`src/rtl/micron_pkg.sv`:
```
// Shared constants and state encoding for the USB transmit scheduler.
package micron_pkg;

   localparam logic [7:0] SYNC_BYTE = 8'hAA;
   localparam logic [7:0] TYPE_IQ   = 8'h10;
   localparam logic [7:0] TYPE_BS   = 8'h80;
   localparam int         IQ_WORDS  = 128;
   localparam int         BS_CHUNKS = 64;

   typedef enum logic [2:0] {
      IDLE,
      HDR0,
      HDR1,
      FETCH,
      SEND,
      BS_END
   } tx_state_t;

endpackage

```
`src/rtl/sync2.sv`:
```
// Two-flop synchronizer for a single asynchronous level.
module sync2 (
   input  logic usb_clock,
   input  logic m_reset,
   input  logic d,
   output logic q
);

   logic meta;

   // Two back-to-back flops; the first may go metastable, the second settles it.
   always_ff @(posedge usb_clock or negedge m_reset) begin
      if (!m_reset) begin
         meta <= 1'b0;
         q    <= 1'b0;
      end else begin
         meta <= d;
         q    <= meta;
      end
   end

endmodule

```
`src/rtl/usb_tx_sched.sv`:
```
// USB byte-stream scheduler: interleaves IQ page bursts and bandscope chunks,
// each preceded by a two-byte header, reading words from external RAMs.
module usb_tx_sched
   import micron_pkg::*;
#(
   parameter int RD_LAT   = 2,
   parameter int BS_CHUNK = 256
) (
   input  logic        usb_clock,
   input  logic        m_reset,
   input  logic        rx_on,
   input  logic        bs_on,
   input  logic        adc_ram_block,
   input  logic        bs_ready,
   input  logic [47:0] adc_ram_rd_data,
   input  logic [15:0] bs_ram_rd_data,
   input  logic        tx_ready,
   output logic [7:0]  adc_ram_rd_addr,
   output logic [14:0] bs_ram_rd_addr,
   output logic [7:0]  tx_data,
   output logic        tx_valid,
   output logic        bs_done,
   output logic        iq_overrun,
   output logic        busy
);

   localparam int          LW    = $clog2(RD_LAT + 2);
   localparam logic [13:0] BSC14 = 14'(BS_CHUNK);

   tx_state_t   state, state_nx;
   logic        adc_s, adc_prev, bs_s, iq_edge;
   logic        iq_pend, iq_page, cur_page, is_iq;
   logic [5:0]  chunk;
   logic [13:0] word, addr_word;
   logic [2:0]  byte_cnt;
   logic [LW-1:0] lat_cnt;
   logic [47:0] shreg;
   logic        start_iq, start_bs, lat_done, last_byte, last_word;

   sync2 u_sync_adc (
      .usb_clock (usb_clock),
      .m_reset   (m_reset),
      .d         (adc_ram_block),
      .q         (adc_s)
   );

   sync2 u_sync_bs (
      .usb_clock (usb_clock),
      .m_reset   (m_reset),
      .d         (bs_ready),
      .q         (bs_s)
   );

   assign iq_edge   = adc_s ^ adc_prev;
   assign lat_done  = (lat_cnt == LW'(RD_LAT));
   assign last_byte = is_iq ? (byte_cnt == 3'd5) : (byte_cnt == 3'd1);
   assign last_word = is_iq ? (word == 14'(IQ_WORDS - 1)) : (word == 14'(BS_CHUNK - 1));
   // Word whose address is launched this cycle: word 0 from HDR1, next word from SEND.
   assign addr_word = (state == SEND) ? word + 14'd1 : word;

   // Page tracking: edge detect, pending flag with newest page, sticky overrun.
   always_ff @(posedge usb_clock or negedge m_reset) begin
      if (!m_reset) begin
         adc_prev   <= 1'b0;
         iq_pend    <= 1'b0;
         iq_page    <= 1'b0;
         iq_overrun <= 1'b0;
      end else begin
         adc_prev <= adc_s;
         if (!rx_on) begin
            iq_pend <= 1'b0;
         end else if (iq_edge) begin
            iq_pend <= 1'b1;
            iq_page <= adc_prev;
         end else if (start_iq) begin
            iq_pend <= 1'b0;
         end
         if (rx_on && iq_edge && (iq_pend || (state != IDLE && is_iq)))
            iq_overrun <= 1'b1;
      end
   end

   // State register.
   always_ff @(posedge usb_clock or negedge m_reset) begin
      if (!m_reset) state <= IDLE;
      else          state <= state_nx;
   end

   // Next state, arbitration strobes and the byte-stream outputs.
   always_comb begin
      state_nx = state;
      start_iq = 1'b0;
      start_bs = 1'b0;
      tx_valid = 1'b0;
      tx_data  = 8'h00;
      case (state)
         IDLE: begin
            if (iq_pend && rx_on) begin
               start_iq = 1'b1;
               state_nx = HDR0;
            end else if (bs_s && bs_on) begin
               start_bs = 1'b1;
               state_nx = HDR0;
            end
         end
         HDR0: begin
            tx_valid = 1'b1;
            tx_data  = SYNC_BYTE;
            if (tx_ready) state_nx = HDR1;
         end
         HDR1: begin
            tx_valid = 1'b1;
            tx_data  = is_iq ? (TYPE_IQ | {7'd0, cur_page}) : (TYPE_BS | {2'd0, chunk});
            if (tx_ready) state_nx = FETCH;
         end
         FETCH: begin
            if (lat_done) state_nx = SEND;
         end
         SEND: begin
            tx_valid = 1'b1;
            tx_data  = shreg[47:40];
            if (tx_ready && last_byte) begin
               if (!last_word)
                  state_nx = FETCH;
               else if (!is_iq && bs_on && chunk == 6'(BS_CHUNKS - 1))
                  state_nx = BS_END;
               else
                  state_nx = IDLE;
            end
         end
         BS_END: state_nx = IDLE;
         default: state_nx = IDLE;
      endcase
   end

   assign busy    = (state != IDLE);
   assign bs_done = (state == BS_END);

   // Burst datapath: address launch, read-latency count, word capture and byte shifting.
   always_ff @(posedge usb_clock or negedge m_reset) begin
      if (!m_reset) begin
         is_iq           <= 1'b0;
         cur_page        <= 1'b0;
         chunk           <= 6'd0;
         word            <= 14'd0;
         byte_cnt        <= 3'd0;
         lat_cnt         <= '0;
         shreg           <= 48'd0;
         adc_ram_rd_addr <= 8'd0;
         bs_ram_rd_addr  <= 15'd0;
      end else begin
         case (state)
            IDLE: begin
               word <= 14'd0;
               if (start_iq) begin
                  is_iq    <= 1'b1;
                  cur_page <= iq_page;
               end else if (start_bs) begin
                  is_iq <= 1'b0;
               end
            end
            HDR1: begin
               if (tx_ready) begin
                  lat_cnt <= '0;
                  if (is_iq) adc_ram_rd_addr <= {cur_page, addr_word[6:0]};
                  else       bs_ram_rd_addr  <= {1'b0, 14'(chunk) * BSC14 + addr_word};
               end
            end
            FETCH: begin
               lat_cnt <= lat_cnt + 1'b1;
               if (lat_done) begin
                  shreg    <= is_iq ? adc_ram_rd_data : {bs_ram_rd_data, 32'd0};
                  byte_cnt <= 3'd0;
               end
            end
            SEND: begin
               if (tx_ready) begin
                  shreg    <= {shreg[39:0], 8'h00};
                  byte_cnt <= byte_cnt + 3'd1;
                  if (last_byte) begin
                     if (!last_word) begin
                        word    <= addr_word;
                        lat_cnt <= '0;
                        if (is_iq) adc_ram_rd_addr <= {cur_page, addr_word[6:0]};
                        else       bs_ram_rd_addr  <= {1'b0, 14'(chunk) * BSC14 + addr_word};
                     end else if (!is_iq) begin
                        // Frame wraps after the last chunk, or restarts if bandscope was switched off.
                        chunk <= (!bs_on || chunk == 6'(BS_CHUNKS - 1)) ? 6'd0 : chunk + 6'd1;
                     end
                  end
               end
            end
            default: ;
         endcase
      end
   end

endmodule

```
`config.mk`:
```
export PLATFORM = asap7
export DESIGN_NAME = usb_tx_sched
export DESIGN_NICKNAME = d
export VERILOG_FILES = /design/src/rtl/micron_pkg.sv /design/src/rtl/sync2.sv /design/src/rtl/usb_tx_sched.sv
export SDC_FILE = /design/constraint.sdc
export NUM_CORES = 1
export LEC_CHECK = 0
export BUFFER_PORTS_ARGS = -buffer_cell BUFx4_ASAP7_75t_R
export CORE_MARGIN = 1
export CORE_UTILIZATION = 30
export CORNER = WC
export CTS_BUF_LIST = BUFx8_ASAP7_75t_R
export DETAILED_ROUTE_END_ITERATION = 10
export GPL_ROUTABILITY_DRIVEN = 0
export HOLD_SLACK_MARGIN = 8.0
export PLACE_DENSITY = 0.51
export REMOVE_ABC_BUFFERS = 1
export SYNTH_ARGS = -nofsm -noshare
export SYNTH_HDL_FRONTEND = slang
export SYNTH_SLANG_ARGS = --single-unit
```
`constraint.sdc`:
```
# times in ps, capacitances in fF
create_clock -name usb_clock -period 1071 [get_ports usb_clock]
set_input_delay 107.1 -clock usb_clock [delete_from_list [all_inputs] [get_ports usb_clock]]
set_output_delay 107.1 -clock usb_clock [all_outputs]
set_load 0.5 [all_outputs]
```
======== Yosys cells after proc, flatten, opt, wreduce, memory -nomap -nowiden ========
Index checks and enable logic that the tools add are counted.
word-level totals
  register bits after elaboration ......... 109
  bits of input ports ..................... 71
  output and inout port bits .............. 35
  word-level logic and storage cells ...... 128
operators by class
  add/sub/neg operators ................... 5
  equal/unequal tests ..................... 20
  multiplexer cells ....................... 54
  bitwise logic cells ..................... 2
  reductions and logical operators ........ 29
operators by type and width
  cell                   count
  $mux 48                3
  $pmux 48 s2            1
  $mux 15                5
  $mux 14                4
  $mux 8                 6
  $mux 3                 10
  $pmux 15 s2            1
  $pmux 14 s2            1
  $pmux 8 s3             1
  $reduce_and 5->1       4
  $pmux 8 s2             1
  $pmux 3 s5             1
  $add 14x1->14 const B  1
  $add 14x14->14         1
  $eq 14x7->1 const B    1
  $eq 14x8->1 const B    1
  $mux 1                 13
  $ne 2x2->1 const B     6
  $eq 3x3->1 const B     3
  $logic_and 1x1->1      8
  $mux 2                 4
  $reduce_bool 2->1      4
  $add 6x1->6 const B    1
  $eq 3x1->1 const B     2
  other kinds (21)       27

======== Depth between registers and ports, before layout ========
Gate-level depths: netlist of run 1.
  depth after elaboration ................. 8
  mapped depth ............................ 11
  mapped depth without buffers ............ 9

======== By module ========
Synthesis of run 1 repeated with hierarchy kept, for this count alone.
second synthesis, totals
  cell total of the unflattened synthesis .. 665
  area total of the unflattened synthesis .. 92.889 um^2
modules (own cells, without submodules)
  module        times used  cells an instance  area an instance (um^2)  seq. area each (um^2)
  usb_tx_sched  1           655                90.994                   39.424
  sync2         2           5                  0.948                    0.758

======== Worst setup path after synthesis of run 1 ========
Ideal clock, no wire load.
  path type ............................... reg-to-reg
  start ................................... register word[1]
  end ..................................... register bs_ram_rd_addr[12]
  library setup time ...................... 12.1 ps
  arrival ................................. 618.7 ps
  path slack .............................. 440.2 ps
  cell stages (with the launch flop) ...... 11
  buffers on the path ..................... 1
  period minus slack after synthesis ...... 630.8 ps
  cell sequence ........................... DFFASRHQNx1 > OR5x1 > OR2x4 > BUFx2 > NOR2x1 > XNOR2x2 > FAx1 > MAJx2 > MAJx2 > XNOR2x2 > AO21x1
between the ends
  longest elaborated chain between the ends .. 8
RTL lines
  what                    RTL line                                  source
  start, declared         usb_tx_sched.sv:34                        logic [13:0] word, addr_word;
  start signal, assigned  usb_tx_sched.sv:182                       word <= addr_word;
  $add 14x1->14           usb_tx_sched.sv:59                        assign addr_word = (state == SEND) ? word + 14'd1 : word;
  $mux 14                 usb_tx_sched.sv:59
  $add 14x14->14          usb_tx_sched.sv:166, usb_tx_sched.sv:185
  $mux 15                 usb_tx_sched.sv:165, usb_tx_sched.sv:184
  $mux 15                 usb_tx_sched.sv:181                       if (!last_word) begin
  $mux 15                 usb_tx_sched.sv:180                       if (last_byte) begin
  $mux 15                 usb_tx_sched.sv:177                       if (tx_ready) begin
  $pmux 15 s2             usb_tx_sched.sv:152                       case (state)
  end signal, assigned    usb_tx_sched.sv:166                       else bs_ram_rd_addr <= {1'b0, 14'(chunk) * BSC14 + addr_word};
  end signal, assigned    usb_tx_sched.sv:185                       else bs_ram_rd_addr <= {1'b0, 14'(chunk) * BSC14 + addr_word};
  end, declared           usb_tx_sched.sv:19                        output logic [14:0] bs_ram_rd_addr,
Several ways; a longest one is shown, not always the timed one. The select of a mux whose other input is x is not followed.
A chain may end at the register's enable or synchronous reset.

======== Final worst setup path of run 1 ========
  start ................................... register state[2]
  end ..................................... register shreg[47]
between the ends
  longest elaborated chain between the ends .. 3
RTL lines
  what                                                              RTL line             source
  start, declared                                                   usb_tx_sched.sv:30   tx_state_t state, state_nx;
  start signal, assigned                                            usb_tx_sched.sv:86   else state <= state_nx;
  $eq 3x3->1 or $eq 3x2->1 (tied branches)                          usb_tx_sched.sv:152
  $ne 2x2->1 (no source line) or $reduce_bool 2->1 (tied branches)  -
  $reduce_and 3->1 (no source line)                                 -
  end signal, assigned                                              usb_tx_sched.sv:172  shreg <= is_iq ? adc_ram_rd_data : {bs_ram_rd_data, 32'd0};
  end signal, assigned                                              usb_tx_sched.sv:178  shreg <= {shreg[39:0], 8'h00};
  end, declared                                                     usb_tx_sched.sv:37   logic [47:0] shreg;
Several ways; a longest one is shown, not always the timed one.

==> results of run 1 <==
==> worst max path at each step <==
stage                                    endpoint  depth (start not counted)
final                       shreg[47]$_DFFE_PN0P_                          7
after global routing        shreg[40]$_DFFE_PN0P_                          7
after CTS                   shreg[47]$_DFFE_PN0P_                          7
after detailed placement    shreg[40]$_DFFE_PN0P_                          7
after global placement      shreg[37]$_DFFE_PN0P_                          7
after floorplan           byte_cnt[1]$_DFFE_PN0P_                          7
==> per-layer routing <==
| metal | global-route usage [%] | up-vias | wire length (um) |
|---|---|---|---|
| M5 | 1.42 | 0 | 55 |
| M3 | 12.8 | 259 | 969 |
| M2 | 15.4 | 3709 | 864 |
| M1 | - | 2520 | - |
| M7 | 0 | - | 0 |
| M6 | 0 | 0 | 0 |
| M4 | 2.77 | 51 | 169 |
==> through the flow <==
stage	setup slack, ps	std cells	hold slack [ps]
finish	293	979	33.2
detailed placement	300	963	67.9
global route	259	979	28.0
global placement	309	963	67.3
floorplan	397	720	67.2
CTS	293	979	31.4
==> state kept, by name (all words and copies together) (netlist names), 2 cells and up <==
register	flops
adc_ram_rd_addr	8
shreg	48
byte_cnt	3
state	3
bs_ram_rd_addr	14
chunk	6
word	14
lat_cnt	2
==> power by group <==
| part | switching (uW) | internal [uW] |
|---|---|---|
| combinational | 93.1 | 102 |
| sequential | 28.8 | 131 |
| clock | 36.8 | 26.5 |
==> worst max-delay path: stages (launching register included) <==
cell         delay (ps)
DFFASRHQNx1         175
INVx1                79
OR3x1                73
NOR2x1              101
OR2x2               164
BUFx2                95
OAI22x1              27
AO21x1               40
==> cells in the mapped netlist (all sizes together) <==
master     instances  area share [%]
DFFASRHQN        108              44
INV               80             3.8
AO21              76             7.1
BUF               47             4.4
AND2              42             3.9
AND3              39             3.7
NAND2             37             3.5
OA21              30             3.3
AO221             28             4.4
OAI21             25             3.1
OR3               24             2.3
OAI22             19             3.0
OR2               17             1.7
NOR2              15             1.4
XNOR2             13             2.2
AOI21              8             1.0
OR4                8            0.89
OA211              7            0.88
XOR2               7             1.2
OR5                6            0.78
AO22               4            0.58
AOI211             4            0.75
AND4               3            0.33
MAJ                3            0.42
NAND3              2            0.34
NOR3               2            0.34
AO32               1            0.13
AOI221             1            0.22
FA                 1            0.22
OA22               1            0.16
TIEHI              1           0.047
TIELO              1           0.047
==> cell type report <==
cell class	count	area [um^2]
Clock buffer	9	1.57
Clock inverter	7	1.24
Fill cell	1533	197
Inverter	80	3.50
Multi-Input combinational cell	423	44.6
Sequential cell	108	40.9
Tap cell	130	3.79
Tie cell	109	4.77
Timing Repair Buffer	113	11.3
==> placed cells by master (no fill, tap or decap), types with 8 or more instances in the layout <==
cell type and count:
XNOR2x2 13, DFFASRHQNx1 108, AND2x2 42, OR2x2 13
OAI22x1 19, OR3x1 23, INVx1 80, TIEHIx1 108
NAND2x1 37, AO221x1 28, NOR2x1 15, OA21x2 30
BUFx8 9, AO21x1 76, BUFx4 103, BUFx2 8
AOI21x1 8, OAI21x1 25, AND3x1 39
==> kinds of logic (layout without fill, tap and decap cells) <==
family,after synthesis,in the layout,share of synthesized area (%)
buffers and inverters,127,209,8.19
flip-flops,108,108,43.9
adder cells (fa/ha/maj),4,4,0.641
other,2,109,0.0938
AND/OR/NAND/NOR,195,195,19.1
XOR/XNOR,20,20,3.44
AO/OA/AOI/OAI,204,204,24.6
==> results.md, run 1 <==
- Status: complete, no violations
- Post-synthesis register bit count: roughly 110
- DRC: 0
- Design Area, Final: 112 um^2
- Clock skew: between 8 and 9 ps
- Post-Syn Area: a little over 90 um^2
- CTS H-tree depth: 3
- Vias per cell: approximately 6.7
- Slew Limit Fails: 0
- Setup CP Type: register to register
- Hold Crit Endpoint: u_sync_adc.meta$_DFF_PN0_
- Die Area: between 300 and 400 um^2
- P&R area growth vs syn: 19.8%
- Die X: 19.6 um
- Gr usage total: 6.62%
- Worst R2R End: shreg[47]$_DFFE_PN0P_
- Largest net degree at the start of global routing: 70
- Final min period: 778 ps
- Worst-Skew Late Latency: 85 ps
- Power per cell area: 3750 nW/um^2
- Util after Layout: 36.2%
- Min-Delay Startpoint: adc_ram_block
- TritonCTS clock tree: done
- Count of input and output buffers: 104
- Clock sink total: 108
- Max Root-Sink Buffers: 2
- Setup TNS: 0 ps
- Final setup viols: 0
- Sequential area share after synthesis: ~44%
- Vias in the first global route: 6136
- Relative slew slack: 24.5%
- Hold Path Class: input pin to register
- Core box area: between 300 and 400 um^2
- Fmax achieved: 1280 MHz
- Reg2reg path depth: 7
- Dpl hpwl: 1.49 mm
- Cts repair resizes: 0
- Cell count after synthesis: 660
- Drt wl/cell: 2.10 um
- Routed Wire Length: 2.06 mm
- CTS Hold Bufs: 0
- Num rows: 65
- Synth warn: 1
- # diodes: 0
- Worst Path Arrival: between 800 and 900 ps
- Setup slack, reg-to-reg: 293 ps
- Critical Path RT: 1145 ps
- Total power: 419 uW
- CP max FO: 41
- Share of cells above drive strength 1: 29.9%
- First-pass GRT wire length: around 3.3 mm
- Cts bufs inserted: 9
- Leakage: 1.14 uW
- CP startpoint: state[2]$_DFFE_PN0P_
- RSZ-0062 raised after global routing: no
- Via count: 6539
- Hold Path Cell Cnt: 1
- Number of nets in the final layout: 916
- Unique masters post-synth: 42
- CP Capture Type: register
- # Post-CTS Setup Buffers: 0
- Kind of launch point of the worst setup path: register
- Antenna-violating nets left: 0
- Placed Area: between 100 and 150 um^2
- Total grt overflow: 0
- Worst r2r src: state[2]$_DFFE_PN0P_
- Number of max-cap violations: 0
- Die height: just under 20 um
- TritonRoute pass-1 iters: 4
- Clk root buf: BUFx8
- CTS clock-pin slew for the worst setup and hold paths: 33 ps
- I/O pin cnt: 106
- Fin crit share: between 70% and 80%
- Peak supply drop: approximately 0.93 mV
- Final hold violations: 0
- Slew @ Worst Pin: 241 ps
- Avg Inst Size Synth: 0.141 um^2
- Starting Density: 30.2%
- Iter 0 DRT Violations: 128
Power figures use the tool's default switching activity.
==> run 2: changes to the inputs <==
--- a/config.mk
+++ b/config.mk
@@ -5,6 +5,7 @@
 export SDC_FILE = /design/constraint.sdc
 export NUM_CORES = 1
 export LEC_CHECK = 0
+export ABC_AREA = 1
 export BUFFER_PORTS_ARGS = -buffer_cell BUFx4_ASAP7_75t_R
 export CORE_MARGIN = 1
 export CORE_UTILIZATION = 30
@@ -13,7 +14,7 @@
 export DETAILED_ROUTE_END_ITERATION = 10
 export GPL_ROUTABILITY_DRIVEN = 0
 export HOLD_SLACK_MARGIN = 8.0
-export PLACE_DENSITY = 0.51
+export PLACE_DENSITY = 0.53
 export REMOVE_ABC_BUFFERS = 1
 export SYNTH_ARGS = -nofsm -noshare
 export SYNTH_HDL_FRONTEND = slang
==> constraint.sdc (replaced) <==
# times in ps, capacitances in fF
create_clock -name usb_clock -period 710 [get_ports usb_clock]
set_input_delay 71 -clock usb_clock [delete_from_list [all_inputs] [get_ports usb_clock]]
set_output_delay 71 -clock usb_clock [all_outputs]
set_load 0.5 [all_outputs]
==> results.md, run 2 <==
- Status: complete, no violations
- TritonCTS clock tree: done
- Dpl hpwl: 1.51 mm
- Kind of launch point of the worst setup path: register
- Stages on the worst setup path: 7
- Worst Path Arrival: 610 ps
- First-pass GRT wire length: 3.27 mm
- Util after Layout: between 30 and 40%
- Die X: 19.9 um
- Clock skew: 6.40 ps
- Sequential share of power: 34.8%
- Core box area: approximately 310 um^2
- Post-synth top area share: between 40 and 50%
- Reg with most FFs: shreg
- Post-synthesis register bit count: between 100 and 150
- # diodes: 0
- Number of max-cap violations: 0
- Synth warn: 1
- Design Area, Final: 114 um^2
- TritonRoute pass-1 iters: 4
- Slew Limit Fails: 0
- Hold Path Class: input pin to asynchronous set/reset pin
- Worst R2R End: bs_ram_rd_addr[12]$_DFFE_PN0P_
- Post-Syn Area: 95.7 um^2
- P&R area growth vs syn: 19.4%
- Fin crit share: 95.9%
- Crit path buf inv count: 3
- Max Root-Sink Buffers: 2
- Avg Inst Size Synth: 0.133 um^2
- Number of nets in the final layout: 979
- Num rows: 65
- Die Area: 394 um^2
- Relative slew slack: 32.5%
- Gr usage total: 6.55%
- Final setup viols: 0
- Net Sw Power: 232 uW
- Int Power: 346 uW
- Gate power share: 49.0%
- DRC: 0
- CP Capture Type: output pin
- Ys flop type: DFFASRHQNx1
- Setup slack, reg-to-reg: ~95 ps
- Clk root buf: BUFx8
- Count of input and output buffers: 104
- Setup CP Type: register to output pin
- Critical Path RT: 639 ps
- Drt wl/cell: 2.00 um
- # Post-CTS Setup Buffers: 0
- Slew @ Worst Pin: 216 ps
- Max FFs per register: 48
- Sw Share: 40.0%
- Unique masters post-synth: 38
- Top post-synthesis cells by count: INVx1 (121), DFFASRHQNx1 (108), AO21x1 (80), NOR2x1 (76), NAND2x1 (46)
- Vias per cell: 6.59
- FFs w/ async S/R, synth: 100%
- Fill cells: ~1600
- Placed Area: 112 um^2
- CP top delay family: buffers and inverters
- Cts bufs inserted: 9
- Fmax achieved: 1470 MHz
- Vias in the first global route: about 6200
- Clock sink total: about 110
- CTS clock-pin slew for the worst setup and hold paths: 31 ps
- Worst r2r src: state[0]$_DFFE_PN0P_
- RSZ-0062 raised after global routing: no
- Clk network pwr share: between 15 and 20%
- Crit-path cells: NAND2x2, NOR2x2, INVx2, BUFx4f, NOR2x1, OR3x1, BUFx4
- Leakage: 1.18 uW
- Peak supply drop: 1.90 mV
- Cell with the most instances after synthesis: INVx1
- Worst-Skew Late Latency: 83 ps
- Die height: a little under 20 um
- Starting Density: 30.6%
- Antenna-violating nets left: 0
- Total grt overflow: 0
- Crit-path slowest cell: DFFASRHQNx1
- Most frequent cells in the layout: INVx1 (120), DFFASRHQNx1 (108), TIEHIx1 (108), BUFx4 (103), AO21x1 (80)
- Largest stage delay, worst path: 129 ps
- Cell count after synthesis: a little over 700
- Share of cells above drive strength 1: 21.9%
- Final min period: around 680 ps
- Total power: roughly 580 uW
- Largest net degree at the start of global routing: 66
- Iter 0 DRT Violations: 173
- CP max FO: 42
- I/O pin cnt: between 100 and 150
- Via count: roughly 6900
- Power per cell area: a little over 5000 nW/um^2
- Sequential area share after synthesis: between 40% and 50%
- Commonest non-fill, non-tap cell in the layout: INVx1
- Synth area leaders: DFFASRHQNx1 (43%), AO21x1 (7.3%), NOR2x1 (6.9%)
- Reg2reg path depth: 11
- Largest regs: shreg x48, bs_ram_rd_addr x14, word x14
- Final hold violations: 0
- Cell taking the most area after synthesis: DFFASRHQNx1
- CTS H-tree depth: 3
- Routed Wire Length: 2.08 mm
==> run 2: cell types whose count changed in the layout (fill, tap and decap cells not counted), sizes merged, moves of 7 or more <==
cell   before  now
INV        85  129
NOR2       15   78
OR3        24    5
AO21       76   84
AO32        1   11
NAND2      37   48
OA21       30   11
OAI22      19    2
AND4        3   10
XNOR2      13    2
OR2        17    0
NAND3       2   12
==> run 2: routing by layer <==
metal	routed length (um)	global-route usage [%]	vias up
M2	901	16.1	3869
M6	0	0	0
M5	54	1.53	0
M3	961	12.4	318
M1	-	-	2637
M7	0	0	-
M4	163	2.04	45
==> run 2: how the worst max path moves through the flow <==
| stage | from | end | slack, ps |
|---|---|---|---|
| after floorplan | state[0]$_DFFE_PN0P_ | word[10]$_DFFE_PN0P_ | -161 |
| after global placement | state[1]$_DFFE_PN0P_ | tx_data[7] | 107 |
| after detailed placement | state[0]$_DFFE_PN0P_ | tx_data[7] | 96 |
| after CTS | state[1]$_DFFE_PN0P_ | tx_data[7] | 1 |
| after global routing | state[1]$_DFFE_PN0P_ | tx_data[7] | 0.4 |
| final | state[0]$_DFFE_PN0P_ | tx_data[7] | 29 |
==> run 2: area by class of cell <==
type	instances	area, um^2	share of cell area [%]
Multi-Input combinational cell	441	45.2	39.6
Sequential cell	108	40.9	35.8
Timing Repair Buffer	115	11.6	10.1
Inverter	123	5.45	4.77
Tie cell	109	4.77	4.17
Tap cell	130	3.79	3.32
Clock buffer	9	1.57	1.38
Clock inverter	7	0.948	0.829
==> run 2: per-stage QoR <==
step / TNS, ps / hold WS, ps / cells / worst slack [ps]
2_1_floorplan: -3688 / 42.8 / 781 / -161
4_1_cts: 0 / 22.3 / 1042 / 1.28
3_5_place_dp: 0 / 68.3 / 1024 / 96.2
6_report: 0 / 16.2 / 1042 / 28.8
3_3_place_gp: 0 / 67.5 / 1024 / 107
5_1_grt: 0 / 20.3 / 1042 / 0.424
==> run 2: worst reg2reg max path, stage by stage (launching register included) <==
cell and delay, ps:
DFFASRHQNx1 129, NAND2x2 44, NOR2x2 60, INVx2 68, NOR3x1 53, OAI21x1 36
INVx1 26, FAx1 41, AO21x1 47, AOI21x1 19, XOR2x2 42, OAI21x1 17
==> run 2: logic make-up (layout without fill, tap and decap cells) <==
kind of cell	Yosys count	after routing	share of synthesized area (%)
AO/OA/AOI/OAI	186	186	21.3
XOR/XNOR	6	6	1.02
adder cells (fa/ha/maj)	1	1	0.213
buffers and inverters	167	254	9.87
flip-flops	108	108	42.8
other	2	109	0.0914
AND/OR/NAND/NOR	248	248	24.7
==> run 2: what timing repair did <==
action | 4_1_cts | 5_1_grt
endpoints found under the setup margin | 0 | 1
hold buffers | 2 | 0
endpoints found under the hold margin | 2 | 0
resized for setup | 0 | 2
==> run 2: power groups by stage <==
stage | sequential (uW) | clock, uW | combinational, uW
2_1_floorplan | 205 | 0 | 216
3_3_place_gp | 205 | 0 | 286
3_5_place_dp | 205 | 0 | 287
4_1_cts | 202 | 95.3 | 288
5_1_grt | 204 | 99.2 | 303
6_report | 202 | 93.6 | 284
==> run 3: changes to the inputs <==
==> constraint.sdc (replaced) <==
# times in ps, capacitances in fF
create_clock -name usb_clock -period 710 [get_ports usb_clock]
set_input_delay 71 -clock usb_clock [delete_from_list [all_inputs] [get_ports usb_clock]]
set_output_delay 71 -clock usb_clock [all_outputs]
set_load 5 [all_outputs]
==> results.md, run 3 (synthesis gave the netlist of run 2 again) <==
- CTS H-tree depth: 3
- Routed Wire Length: 2.07 mm
- DRC: 0
- Gr usage total: 6.47%
- Final min period: roughly 680 ps
- CTS clock-pin slew for the worst setup and hold paths: 31 ps
- First-pass GRT wire length: 3.23 mm
- Relative slew slack: 29.1%
- Clk root buf: BUFx8
- Core box area: 313 um^2
- P&R area growth vs syn: 20.0%
- Hold Path Class: input pin to asynchronous set/reset pin
- Via count: between 6000 and 7000
- Iter 0 DRT Violations: 198
- Setup CP Type: register to output pin
- Util after Layout: between 30% and 40%
- RSZ-0062 raised after global routing: no
- Setup slack, reg-to-reg: between 80 and 90 ps
- Most frequent cells in the layout: INVx1 (119), DFFASRHQNx1 (108), TIEHIx1 (108), BUFx4 (103), AO21x1 (80)
- Max FFs per register: between 40 and 50
- Slew @ Worst Pin: 227 ps
- Kind of launch point of the worst setup path: register
- I/O pin cnt: 106
- Final hold violations: 0
- Power per cell area: between 5000 and 6000 nW/um^2
- Fmax achieved: 1470 MHz
- Peak supply drop: between 1 and 1.5 mV
- Max Root-Sink Buffers: 2
- Count of input and output buffers: approximately 100
- Final setup viols: 0
- Vias in the first global route: 6072
- Final WS setup: between 30 and 40 ps
- CP max FO: between 40 and 50
- Clock sink total: 108
- Slew Limit Fails: 0
- Drt wl/cell: 1.98 um
- Status: complete, no violations
- Number of nets in the final layout: 980
- Antenna-violating nets left: 0
- Worst slack, placed: 84.6 ps
- Commonest non-fill, non-tap cell in the layout: INVx1
- Cts repair resizes: 0
- Vias per cell: 6.49
- Num rows: 65
- CP Capture Type: output pin
- Share of cells above drive strength 1: 22.1%
- Total grt overflow: 0
- Starting Density: 30.6%
- Reg with most FFs: shreg
- Leakage: 1.18 uW
- Total power: 605 uW
- Clock skew: approximately 7.3 ps
- Reg2reg path depth: 10
- Largest regs: shreg x48, bs_ram_rd_addr x14, word x14
- Die X: approximately 20 um
- Number of max-cap violations: 0
- Fin crit share: a little over nine tenths
- Die height: 19.9 um
- Critical Path RT: 639 ps
- Dpl hpwl: 1.52 mm
- TritonRoute pass-1 iters: 3
- # diodes: 0
- TritonCTS clock tree: done
- Worst-Skew Late Latency: 84 ps
- Worst Path Arrival: around 610 ps
- Die Area: a little under 400 um^2
- Largest net degree at the start of global routing: 70
- Cts bufs inserted: 9
[run 3: cell types whose count changed in the layout (fill, tap and decap cells not counted)]
cell,before,now
BUFx5,2,5
BUFx3,4,2
BUFx2,5,6
BUFx4f,1,0
CKINVDCx10,0,1
CKINVDCx6p67,1,2
INVx1,120,119
INVx3,1,2
INVx5,2,1
INVx8,1,0
[run 3: stage by stage]
stage          hold WS (ps)  setup TNS (ps)  instance area [um^2]  instances
2_1_floorplan          42.8           -3690                  96.4        781
3_3_place_gp           67.6               0                   112       1025
3_5_place_dp           68.5               0                   112       1025
4_1_cts                21.6               0                   115       1043
5_1_grt                19.7               0                   115       1043
6_report               20.2               0                   115       1043
[run 3: path summary, 6_finish.rpt]
kind | start | end
setup / recovery | state[1]$_DFFE_PN0P_ | tx_data[7]
hold / removal | m_reset | bs_ram_rd_addr[13]$_DFFE_PN0P_
setup reg to reg | state[1]$_DFFE_PN0P_ | bs_ram_rd_addr[10]$_DFFE_PN0P_
hold reg to reg | u_sync_adc.meta$_DFF_PN0_ | u_sync_adc.q$_DFF_PN0_
max in group asynchronous | m_reset | shreg[22]$_DFFE_PN0P_
min in group usb_clock | bs_ready | u_sync_bs.meta$_DFF_PN0_
[run 3: layout make-up]
class / instances / area (um^2)
inverter: 123 / 5.45
multi-input combinational: 441 / 45.2
sequential: 108 / 40.9
tie: 109 / 4.77
clock buffer: 9 / 1.57
tap: 130 / 3.79
clock inverter: 7 / 1.43
fill: 1587 / 198
timing repair buffer: 116 / 11.7
[run 3: power by group]
part           leakage [uW]  total, uW  switching (uW)  internal [uW]
registers             0.231        202            27.7            174
logic                 0.906        307             171            134
clock network        0.0443       96.5            56.3           40.3
[run 3: routing by layer]
| metal | wire, um | up-vias | GRT usage, % |
|---|---|---|---|
| M1 | - | 2637 | - |
| M2 | 866 | 3758 | 15.5 |
| M3 | 972 | 322 | 12.3 |
| M4 | 177 | 49 | 2.49 |
| M5 | 51 | 0 | 1.31 |
| M6 | 0 | 0 | 0 |
| M7 | 0 | - | 0 |
[run 3: what timing repair did]
item	CTS	global route
endpoints found under the hold margin	2	0
hold buffers	2	0
setup buffers	0	0
[run 3: critical path, cell delays in order, from the launching register on]
cell,delay (ps)
DFFASRHQNx1,127
NAND2x2,48
NOR2x2,58
INVx2,63
BUFx5,91
NOR2x1,32
OR3x1,47
BUFx4,49
